$ cat src/rtl/led_seq_mux.sv
// Purpose : LED bar driver that muxes score sources, blinks them or animates a walking LED.
// Latency : leds_out is registered, so input changes show one clock later; tick_out is combinational.
// Backpressure: none; the block is free-running and accepts new inputs every cycle.
module led_seq_mux #(
    parameter int              LED_W     = 7,
    parameter int              N_SRC     = 4,
    parameter int              TICK_DIV  = 25000000,
    parameter logic [LED_W-1:0] RESET_PAT = 7'b1001000
) (
    input  logic                     clk,
    input  logic                     rst_n,
    input  logic [2:0]               mode,
    input  logic [$clog2(N_SRC)-1:0] src_sel,
    input  logic [N_SRC*LED_W-1:0]   src_bus,
    output logic [LED_W-1:0]         leds_out,
    output logic                     tick_out
);

    localparam int PW = $clog2(LED_W);
    localparam int CW = $clog2(TICK_DIV);
    localparam logic [CW-1:0] CNT_MAX = CW'(TICK_DIV - 1);
    localparam logic [PW-1:0] POS_MAX = PW'(LED_W - 1);

    typedef enum logic [2:0] {
        M_OFF    = 3'd0,
        M_RESET  = 3'd1,
        M_ALL_ON = 3'd2,
        M_SHOW   = 3'd3,
        M_BLINK  = 3'd4,
        M_CHASE  = 3'd5,
        M_BOUNCE = 3'd6,
        M_RSVD   = 3'd7
    } mode_t;

    mode_t             cur_mode;
    mode_t             mode_q;
    logic [CW-1:0]     cnt;
    logic              phase;
    logic [PW-1:0]     pos;
    logic              dir_down;

    logic              mode_chg;
    logic              at_wrap;
    logic              tick;
    logic [CW-1:0]     n_cnt;
    logic              n_phase;
    logic [PW-1:0]     n_pos;
    logic              n_down;
    logic [LED_W-1:0]  n_leds;
    logic [LED_W-1:0]  sel_src;
    logic [LED_W-1:0]  src_arr [N_SRC];

    assign cur_mode = mode_t'(mode);

    // Unpack the flat source bus so the active source is a plain array lookup.
    always_comb begin
        for (int k = 0; k < N_SRC; k++) begin
            src_arr[k] = src_bus[k*LED_W +: LED_W];
        end
    end

    assign sel_src  = src_arr[src_sel];

    // A mode change restarts the animation, so a tick coinciding with it is dropped.
    assign mode_chg = (cur_mode != mode_q);
    assign at_wrap  = (cnt == CNT_MAX);
    assign tick     = at_wrap && !mode_chg;
    assign tick_out = tick;

    // Next-state for prescaler and animation state, plus the LED pattern derived from it.
    always_comb begin
        n_cnt   = at_wrap ? '0 : cnt + 1'b1;
        n_phase = phase;
        n_pos   = pos;
        n_down  = dir_down;
        if (mode_chg) begin
            n_cnt   = '0;
            n_phase = 1'b1;
            n_pos   = '0;
            n_down  = 1'b0;
        end else if (tick) begin
            case (cur_mode)
                M_BLINK: n_phase = ~phase;
                M_CHASE: n_pos   = (pos == POS_MAX) ? '0 : pos + 1'b1;
                M_BOUNCE: begin
                    // Endpoints reverse immediately so neither end is held for two ticks.
                    if (!dir_down) begin
                        if (pos == POS_MAX) begin
                            n_down = 1'b1;
                            n_pos  = pos - 1'b1;
                        end else begin
                            n_pos  = pos + 1'b1;
                        end
                    end else begin
                        if (pos == '0) begin
                            n_down = 1'b0;
                            n_pos  = pos + 1'b1;
                        end else begin
                            n_pos  = pos - 1'b1;
                        end
                    end
                end
                default: ;
            endcase
        end

        case (cur_mode)
            M_OFF:    n_leds = '0;
            M_RESET:  n_leds = RESET_PAT;
            M_ALL_ON: n_leds = '1;
            M_SHOW:   n_leds = sel_src;
            M_BLINK:  n_leds = n_phase ? sel_src : '0;
            M_CHASE:  n_leds = LED_W'(1) << n_pos;
            M_BOUNCE: n_leds = LED_W'(1) << n_pos;
            M_RSVD:   n_leds = '0;
            default:  n_leds = '0;
        endcase
    end

    // State and LED output registers; reset clears everything without waiting for a clock.
    always_ff @(posedge clk or negedge rst_n) begin
        if (!rst_n) begin
            mode_q   <= M_OFF;
            cnt      <= '0;
            phase    <= 1'b1;
            pos      <= '0;
            dir_down <= 1'b0;
            leds_out <= '0;
        end else begin
            mode_q   <= cur_mode;
            cnt      <= n_cnt;
            phase    <= n_phase;
            pos      <= n_pos;
            dir_down <= n_down;
            leds_out <= n_leds;
        end
    end

endmodule
$ cat config.mk
export PLATFORM = ihp-sg13g2
export DESIGN_NAME = led_seq_mux
export DESIGN_NICKNAME = d
export VERILOG_FILES = /design/src/rtl/led_seq_mux.sv
export SDC_FILE = /design/constraint.sdc
export NUM_CORES = 1
export LEC_CHECK = 0
export ABC_AREA = 1
export BUFFER_PORTS_ARGS = -buffer_cell sg13g2_buf_2
export CAP_MARGIN = 20
export CORE_MARGIN = 20
export CORE_UTILIZATION = 35
export CTS_BUF_LIST = sg13g2_buf_4 sg13g2_buf_8
export DETAILED_ROUTE_END_ITERATION = 6
export SLEW_MARGIN = 25
export SYNTH_ARGS = -nofsm -noshare
export SYNTH_HDL_FRONTEND = slang
export SYNTH_SLANG_ARGS = --single-unit
$ cat constraint.sdc
create_clock -name clk -period 3.86 [get_ports clk]
set_clock_uncertainty 0.05 [all_clocks]
set_input_delay 0.772 -clock clk [delete_from_list [all_inputs] [get_ports clk]]
set_output_delay 0.772 -clock clk [all_outputs]
set_load 0.05 [all_outputs]
After elaboration in Yosys (flattened, before gate mapping):

Cells that the tools add are included.

* bitwise operators: 2
* div/mod/pow operators: 0
* multipliers: 0
* shift operators: 1
* reductions and logical operators: 9
* add/sub/neg operators: 3
* order comparisons: 1
* mux-type cells: 23
* equal/unequal tests: 10

Operator list (count)
* 25-bit 2-to-1 mux: 2
* 7-bit one-hot mux with 6 select lines: 1
* 25-bit by 1-bit adder with 25-bit output (second input constant): 1
* 25-bit == test (second input constant): 1
* 7-bit 2-to-1 mux: 3
* 3-bit 2-to-1 mux: 6
* 3-bit == test (second input constant): 5
* 7-bit binary-select mux with 2-bit select: 1
* 1-bit 2-to-1 mux: 9
* 1-bit by 3-bit left shift with 7-bit output (first input constant): 1
* 3-bit by 2-bit == test with 1-bit output (second input constant): 2
* 3-bit zero test: 2
* 3-bit one-hot mux with 2 select lines: 1
* 2-bit nonzero test: 2
* 2-bit OR reduction: 2
* 3-bit by 1-bit adder with 3-bit output (second input constant): 1
* 3-bit by 1-bit == test with 1-bit output (second input constant): 1
* 3-bit >= comparator (second input constant): 1
* 3-bit != test: 1
* 2-bit inverter with 3-bit output: 1
* 3-bit by 1-bit subtractor with 3-bit output (second input constant): 1
* 2-bit AND reduction: 1
* 1-bit logical AND: 1
* 1-bit zero test: 1
* 1-bit inverter: 1

* RAM bits: 0
* input bits: 35
* memory bits (read-only): 0
* output and inout port bits: 8
* register bits after elaboration: 40
* bits in latches: 0
* memories: 0

Logic depth before layout (Yosys ltp):

Gate-level depths: netlist of the first run.

* depth in word-level cells: 8
* mapped depth: 14

Worst setup path after synthesis of the first run:

OpenSTA, ideal clock, no wires.

* kind: in2out
* start point: in mode[1]
* end point: out tick_out
* data arrival time: 1.708 ns
* required time: 3.038 ns
* slack: 1.330 ns
* stages on the path: 6
* cells stage by stage: xnor2_1 nand2_1 nor2_1 inv_1 buf_1 nor2_1

* word-level cells in the longest chain between the ends: 3

RTL lines
* from (decl): RTL line 12 `input logic [2:0] mode,`
* 3-bit != test: RTL line 65 `assign mode_chg = (cur_mode != mode_q);`
* 1-bit zero test: RTL line 67 `assign tick = at_wrap && !mode_chg;`
* 1-bit logical AND: RTL line 67
* to (decl): RTL line 16 `output logic tick_out`

Every way passes these cells.

Worst setup path after layout of the first run:

Ends and elaborated chain as after synthesis.

==> summary by stage, run 1 <==
Run status
The run finished with clean final reports.

Drt
The top routing layer in use is Metal4. The Metal4 layer wire length in the routed design is 104 µm. The average detailed-routed wire length per instance is 21.4 µm. The detailed-routed wire length on Metal3 is 3380 µm.

The initial DRC count is 93. After detailed routing, the number of remaining DRC violations is 0. The average via count per standard cell is 5.71. Across all layers, the routed design uses 1953 vias. For this run, the detailed router's first-pass iteration total came to 4. The wire length reported by the detailed router is 7320 µm. The post-detailed-route count of antenna-violating nets is 0. In the final routing, the length of wire on Metal2 measures 3830 µm.

Global routing
Global routing finished with a remaining overflow of 0. The total global-route track usage is 4.89%. The first global-routing pass estimated 12100 µm of wire. The number of global-route vias before repair was 2022. Entering global routing, the biggest net connects 9 pins.

The initial antenna violation count is 0.

Timing
The pin slew with the least headroom to its limit is 368 ps. The final critical path takes up 68.0% of the cycle. The post-route minimum period is 2630 ps. The final-report hold violation count was 0. Headroom to the max-slew limit came out at 85.3%.

The count of pins over their slew limit is 0. Setup violations remaining at the end of the flow were counted as 0. The slack of the critical path is 1230 ps. The post-route worst hold slack is 247 ps. The total negative slack is 0 ps. Static timing analysis puts the maximum clock frequency at 381 MHz.

Setup repair after global routing left no endpoint under its margin. The number of max-fanout violations in the final report is 0.

Clocking
The number of gates resized after CTS is 0. Clock-pin slew was measured on the worst setup and hold paths at 40 ps. The number of buffers added for setup after CTS is 0. The number of clock buffers added by TritonCTS is 9. The tree is rooted in a buf_4.

The latest clock arrival within the worst-skew pair is 230 ps. The tree built by TritonCTS fans out to 40 sinks. The CTS tree is built.

The worst-case clock buffer depth is 2. After clock tree synthesis, the flow added hold-fix buffers numbering 0. CTS built an H-tree with a depth of 3.

Placed design
The number of buffers added on ports is 42. Detailed placement finished with a half-perimeter wire length of 5880 µm. The routability-driven placement congestion ratio is 0.571. The worst slack at placement is 1230 ps.

Final layout
The signed area change from the synthesized netlist to the final layout is 13.7%. The share of final-layout standard cells stronger than drive strength 1 is 17.3%. The number of antenna diodes in the final layout is 0. In the final design database the tool counted 379 nets.

Synth
The synthesized design spends more area on one cell type than any other, namely dfrbpq_1. The sequential fraction of the synthesis area is 49.1%. The number of different library cells used by synthesis comes to 23.

The synthesized net count is 321. The number of warnings reported in the yosys synthesis log is 1. Of the post-synthesis cell area, the dominant cell type holds 49.1%. Synthesis inferred 40 register bits. The cell area after technology mapping is 3990 µm².

Synthesis produced 286 cells. Yosys attributes the largest share of cell area to dfrbpq_1 (49%), nand2_1 (8.7%), nor2_1 (7.3%). Each instance of the synthesized netlist takes up on average 14.0 µm².

Worst setup path
The endpoint arrival time on the critical path is 1800 ps. The cell at the slowest stage of the critical path is nor2_1. Walking the worst path, the cells encountered are buf_2 > xnor2_1 > nand2_1 > nor2_1 > inv_1 > nor2_1 > buf_2. For the worst setup path, the data required time is 3040 ps. STA classifies the critical path endpoint as a primary output. The worst setup path is of the in -> out kind.

On the worst path, the slowest cell contributes a delay of 280 ps. The worst setup path is launched from a primary input. The top fanout value on the critical path is 8.

Floorplanning
Row generation in the floorplan step produced 27 rows. The horizontal die dimension is 147 µm. The number of I/O pins is 43. The core region is 10900 µm².

The full die area is 21500 µm². The die is 147 µm tall. The number of tap instances is 0. The initial cell density of the core is 36.7%.

Pwr
For this design the ratio of total power to cell area is 178 nW/µm². The worst supply voltage drop on vdd is 2.70 mV. The completed layout was analyzed and its total power is 0.000807 W.

The analysis attributes to cell leakage a power of 407 nW.

Flow run
The tool flagged a number of max-cap violations equal to 0.

Worst hold path
The path class of the tightest hold or removal check is reg -> reg.
-- logic make-up (layout without fill, tap and decap cells) --
logic type	after synthesis	in the layout	synth area share, %
compound gates	34	34	8.09
xor+xnor	4	4	1.46
buf+inv	43	99	6.05
flops	40	40	49.1
simple gates	165	165	35.3
-- synthesized netlist by cell type --
| cell type | n |
|---|---|
| dfrbpq_1 | 40 |
| nor4_1 | 4 |
| nand3b_1 | 1 |
| a22oi_1 | 8 |
| nand2_1 | 48 |
| nand2_2 | 2 |
| xnor2_1 | 2 |
| nor2_1 | 40 |
| nand3_1 | 24 |
| a21oi_1 | 19 |
| o21ai_1 | 7 |
| nor2b_1 | 3 |
| buf_1 | 4 |
| nor3_1 | 27 |
| nand4_1 | 6 |
| inv_1 | 39 |
| and2_1 | 1 |
| nand2b_1 | 1 |
| xor2_1 | 2 |
| nor3_2 | 4 |
| nand2b_2 | 1 |
| nor2b_2 | 1 |
| and3_1 | 2 |
-- final timing paths --
| check | start | endpoint | slack (ps) | depth (start not counted) |
|---|---|---|---|---|
| min in group asynchronous | rst_n | cnt[9]$_DFF_PN0_ | 730 | 1 |
| max in group asynchronous | rst_n | leds_out[3]$_DFF_PN0_ | 2510 | 3 |
| max reg2reg | cnt[0]$_DFF_PN0_ | cnt[24]$_DFF_PN0_ | 1820 | 11 |
| min reg2reg | phase$_DFF_PN1_ | phase$_DFF_PN1_ | 250 | 1 |
| min | phase$_DFF_PN1_ | phase$_DFF_PN1_ | 250 | 1 |
| max | mode[1] | tick_out | 1230 | 7 |
-- routing by layer --
layer   up-vias  global-route usage, %
Metal2      827                   11.9
Metal4        0                      0
Metal1     1096                      -
Metal5        -                      0
Metal3       30                   8.13
-- worst max-delay path, delay by kind of cell --
kind / cells / cell delay, ps
buf+inv: 3 / 490
simple gates: 3 / 440
xor+xnor: 1 / 100
-- cells in the final DEF, fill, tap and decap left out, drive strengths merged, types with 7 or more instances in the layout --
cell type / instances
dfrbpq: 40
a22oi: 8
nor3: 31
nand3: 24
nand2: 50
a21oi: 19
o21ai: 7
inv: 39
nor2: 40
buf: 60
-- final cells by class --
cell class / instances / area [µm²]
fillers: 701 / 6340
flip-flops and latches: 40 / 1960
multi-input cells: 203 / 1790
repair buffers: 51 / 446
inverters: 39 / 212
clock buffers: 9 / 131
-- power by group --
| group | internal [W] | total (W) | switching [W] |
|---|---|---|---|
| Sequential | 0.000568 | 0.000571 | 0.00000242 |
| Combinational | 0.0000227 | 0.0000634 | 0.0000407 |
| Clock | 0.0000853 | 0.000173 | 0.0000877 |
-- stage by stage --
step | std cells | instance area [µm²] | utilization, %
4_1_cts | 342 | 4540 | 41.7
3_5_place_dp | 333 | 4410 | 40.5
3_3_place_gp | 333 | 4410 | 40.5
6_report | 342 | 4540 | 41.7
2_1_floorplan | 286 | 3990 | -
5_1_grt | 342 | 4540 | 41.7
-- registers in the layout, summed over array words and instances, names as in the netlist --
| signal | count |
|---|---|
| cnt | 25 |
| leds_out | 7 |
| mode_q | 3 |
| pos | 3 |
| dir_down | 1 |
| phase | 1 |
No activity file was read; power rests on OpenSTA's default activity.
==> run 2, diff against run 1 <==
--- a/config.mk
+++ b/config.mk
@@ -5,7 +5,7 @@
 export SDC_FILE = /design/constraint.sdc
 export NUM_CORES = 1
 export LEC_CHECK = 0
-export ABC_AREA = 1
+export ABC_AREA = 0
 export BUFFER_PORTS_ARGS = -buffer_cell sg13g2_buf_2
 export CAP_MARGIN = 20
 export CORE_MARGIN = 20
==> constraint.sdc (replaced) <==
create_clock -name clk -period 2.3 [get_ports clk]
set_clock_uncertainty 0.05 [all_clocks]
set_input_delay 0.46 -clock clk [delete_from_list [all_inputs] [get_ports clk]]
set_output_delay 0.46 -clock clk [all_outputs]
set_load 0.05 [all_outputs]
==> run 2 against run 1 <==
Net effect: routed wire length grew 0.29%; synthesized cell count down 17%; flip-flop and latch count is the same; sequential power grew 68%; via count is 7.5% lower; combinational power grew 91%; critical path type is now reg -> out.
==> summary by stage, run 2 <==
Run status
The run finished with clean final reports.

Timing
The post-route worst hold slack is 259 ps. Dividing the final minimum period by the clock period gives 90.9%. The pin slew with the least headroom to its limit is 429 ps.

Static timing analysis puts the maximum clock frequency at 478 MHz. Setup repair after global routing left no endpoint under its margin. After routing, the total negative slack on setup checks comes to 0 ps.

The final-report hold violation count is 0. The number of max-fanout violations in the final report is 0. For the finished layout, the period the worst path requires is 2090 ps.

The worst-case headroom to the max-slew limit is 82.9%. The count of pins over their slew limit is 0. The number of setup violations in the final report is 0.

Worst setup path
Walking the worst path, the cells encountered are nor4_1 > and4_1 > nand4_1 > nor2_1 > buf_2. The worst register-to-register path begins at cnt[8]$_DFF_PN0_. STA classifies the critical path startpoint as a register.

The count of cells along the worst register-to-register path is 7. The top fanout value on the critical path is 7. The cell at the slowest stage of the critical path is nand4_1. The capture instance of the worst register-to-register path is leds_out[0]$_DFF_PN0_. At the worst endpoint, the required time is 1790 ps. STA classifies the critical path endpoint as a primary output. The endpoint arrival time on the critical path is 1580 ps. In this design, the stage delay of the slowest critical-path cell is 380 ps. By startpoint and endpoint, the worst setup path is classified as reg -> out. The worst reg-to-reg setup slack is 450 ps.

Final layout
The flip-flop count of the largest register, all copies and words added is 25. The final cell area excluding filler cells is 4620 µm². The register with the most flip-flops in the final layout is cnt. The number of inserted filler cells in the final layout is 669. The library cells used most frequently in the layout, excluding fill and tap cells, are buf_2 (42), dfrbpq_1 (40), nor2_1 (35). The net count of the finished layout is 328. Compared with the post-synthesis result, the final layout area differs by 12.4%. The number of antenna cells inserted is 0.

The largest registers in the layout are cnt: 25 flops, leds_out: 7 flops. Leaving out fill and tap cells, the most frequent cell in the layout is buf_2. The share of final-layout standard cells stronger than drive strength 1 is 18.6%.

Synth
Among all cell types in the netlist, the one instantiated most often is dfrbpq_1. The number of unique standard cell types used by synthesis is 27. In the post-synthesis netlist, the biggest area contributors are dfrbpq_1 (48%), mux4_1 (6.5%), nor2_1 (6.2%).

For this run, the number of Yosys warnings is 1. Averaged over all synthesized cells, the footprint is 17.3 µm². Summed over all instances, the cell type with the most area after synthesis is dfrbpq_1. The share of the Yosys chip area taken by registers is 47.7%.

The area share of the largest cell type after synthesis is 47.7%. The commonest cells after synthesis are dfrbpq_1 (40), nor2_1 (35), nand2_1 (23). The synthesized net count is 273. The synthesized instance count is 238. The most used flip-flop cell after synthesis is dfrbpq_1. After synthesis the netlist holds a flip-flop and latch count of 40.

In this run the cell area of the synthesized design comes to 4110 µm².

Floorplanning
The horizontal die dimension is 148 µm. The height of the die is 148 µm. The die covers 22000 µm². For this design the top-level I/O count stands at 43. The floorplan step defined a core boundary enclosing 11000 µm².

The floorplan row count is 27. The initial cell density of the core is 37.3%. The number of tap instances is 0.

Drt
In the detailed route, the total length drawn on Metal3 is 3620 µm. Wires add up to 7340 µm. The routed layout has 1806 vias. For this run, design rule violations remaining after detail routing come to 0. The average detailed-routed wire length per instance is 25.2 µm. The pre-antenna-repair detailed-routing pass consisted of 4 iterations.

In the detailed route, the total length drawn on Metal4 is 72 µm. The average via count per standard cell is 6.21. The first routing iteration left 70 violations. The count of nets left with antenna violations once routing finished came out at 0.

After detailed routing, the wire length on Metal2 is 3630 µm.

Pwr
The design draws 0.00137 W. The worst supply voltage drop on vdd is 2.32 mV. The total leakage power is 420 nW.

The total power divided by cell area is 297 nW/µm².

Flow run
The number of max-capacitance violations reported is 0.

Worst hold path
In this run the most critical hold path is launched from cnt[0]$_DFF_PN0_. The depth of the worst hold-timing path is 1. The worst-case hold path end point is cnt[0]$_DFF_PN0_. The path category of the worst min-delay check is reg -> reg.

Global routing
The global-route layer with the greatest usage is Metal2. The pin count of the biggest net entering global routing is 9. The remaining global-route overflow is 0. The first global-routing pass estimated 11500 µm of wire. The Metal3 capacity usage during global routing is 8.45%. For this run, global-route usage on Metal4 was measured as 0%.

The number of global-route vias before repair came to 1911. The initial antenna violation count is 0. The routing usage on Metal2 is 10.7%.

For this run, the total global-route usage over all layers was measured as 4.73%.

Clocking
The later pin in the worst-skew pair is clocked with a latency of 230 ps. The number of levels the H-tree was split into is 3. In this run, post-CTS repair resized a total of 0 instances. The CTS tree is built. Clock tree synthesis inserted a total of 9 buffers. The clock drives 40 sinks. The number of buffers added for setup after CTS is 0. After clock tree synthesis, the clock-pin slew on the worst setup and hold paths is 40 ps. The cell chosen for the clock root is buf_4. The hold buffer count at CTS is 0. The worst-case clock buffer depth is 2.

Placed design
The area of placed instances is 4490 µm². Detailed placement finished with a half-perimeter wire length of 5810 µm. Buffers placed on the I/O ports in this run total 42. Routability-driven placement finished with a final weighted congestion of 0.597.
run 2: cell count changes after synthesis, moves of 9 or more:
| cell | delta |
|---|---|
| nand2_1 | -25 |
| a21oi_1 | -10 |
| inv_1 | -32 |
| xnor2_1 | +10 |
| nor3_1 | -24 |
| nand3_1 | -9 |
| xor2_1 | +15 |
run 2: logic make-up (layout without fill, tap and decap cells):
family / Yosys count / after routing / synth area share (%)
buf+inv: 18 / 71 / 3.27
xor+xnor: 29 / 29 / 10.2
compound gates: 27 / 27 / 6.57
mux: 9 / 9 / 7.37
flops: 40 / 40 / 47.7
simple gates: 115 / 115 / 24.9
run 2: per-stage QoR:
stage	worst slack [ps]	cells	utilization, %
after floorplan	446	238	-
after global placement	458	282	40.7
after detailed placement	431	282	40.7
after CTS	164	291	41.9
after global routing	0.0441	291	41.9
final	208	291	41.9
run 2: worst max-delay path: cells and delay by family (launching register included):
| family | cells | cell delay (ps) |
|---|---|---|
| buffers and inverters | 1 | 180 |
| DFF | 1 | 220 |
| and+or+nand+nor | 4 | 960 |
run 2: routing by layer:
layer,vias up,share of wire [%]
Metal1,973,-
Metal3,17,49
Metal5,-,0.25
Metal4,2,0.98
Metal2,814,49
run 2: worst max-delay path by stage:
stage                     start        to  slack [ps]  cells past startpoint
2_1_floorplan           mode[0]  tick_out         450                      5
3_3_place_gp   cnt[8]$_DFF_PN0_  tick_out         460                      5
3_5_place_dp   cnt[8]$_DFF_PN0_  tick_out         430                      5
4_1_cts        cnt[8]$_DFF_PN0_  tick_out         160                      5
5_1_grt        cnt[8]$_DFF_PN0_  tick_out        0.04                      5
6_report       cnt[8]$_DFF_PN0_  tick_out         210                      5
run 2: area by class of cell:
cell class                 count  area (µm²)  area share [%]
clock buffer                   9         131            2.83
multi-input combinational    180        2020            43.6
timing repair buffer          55         475            10.3
sequential                    40        1960            42.4
inverter                       7        38.1           0.825
run 2: power breakdown:
group	switching (W)	internal, W
registers	0.00000377	0.000957
clock network	0.000148	0.000143
logic	0.0000717	0.0000498
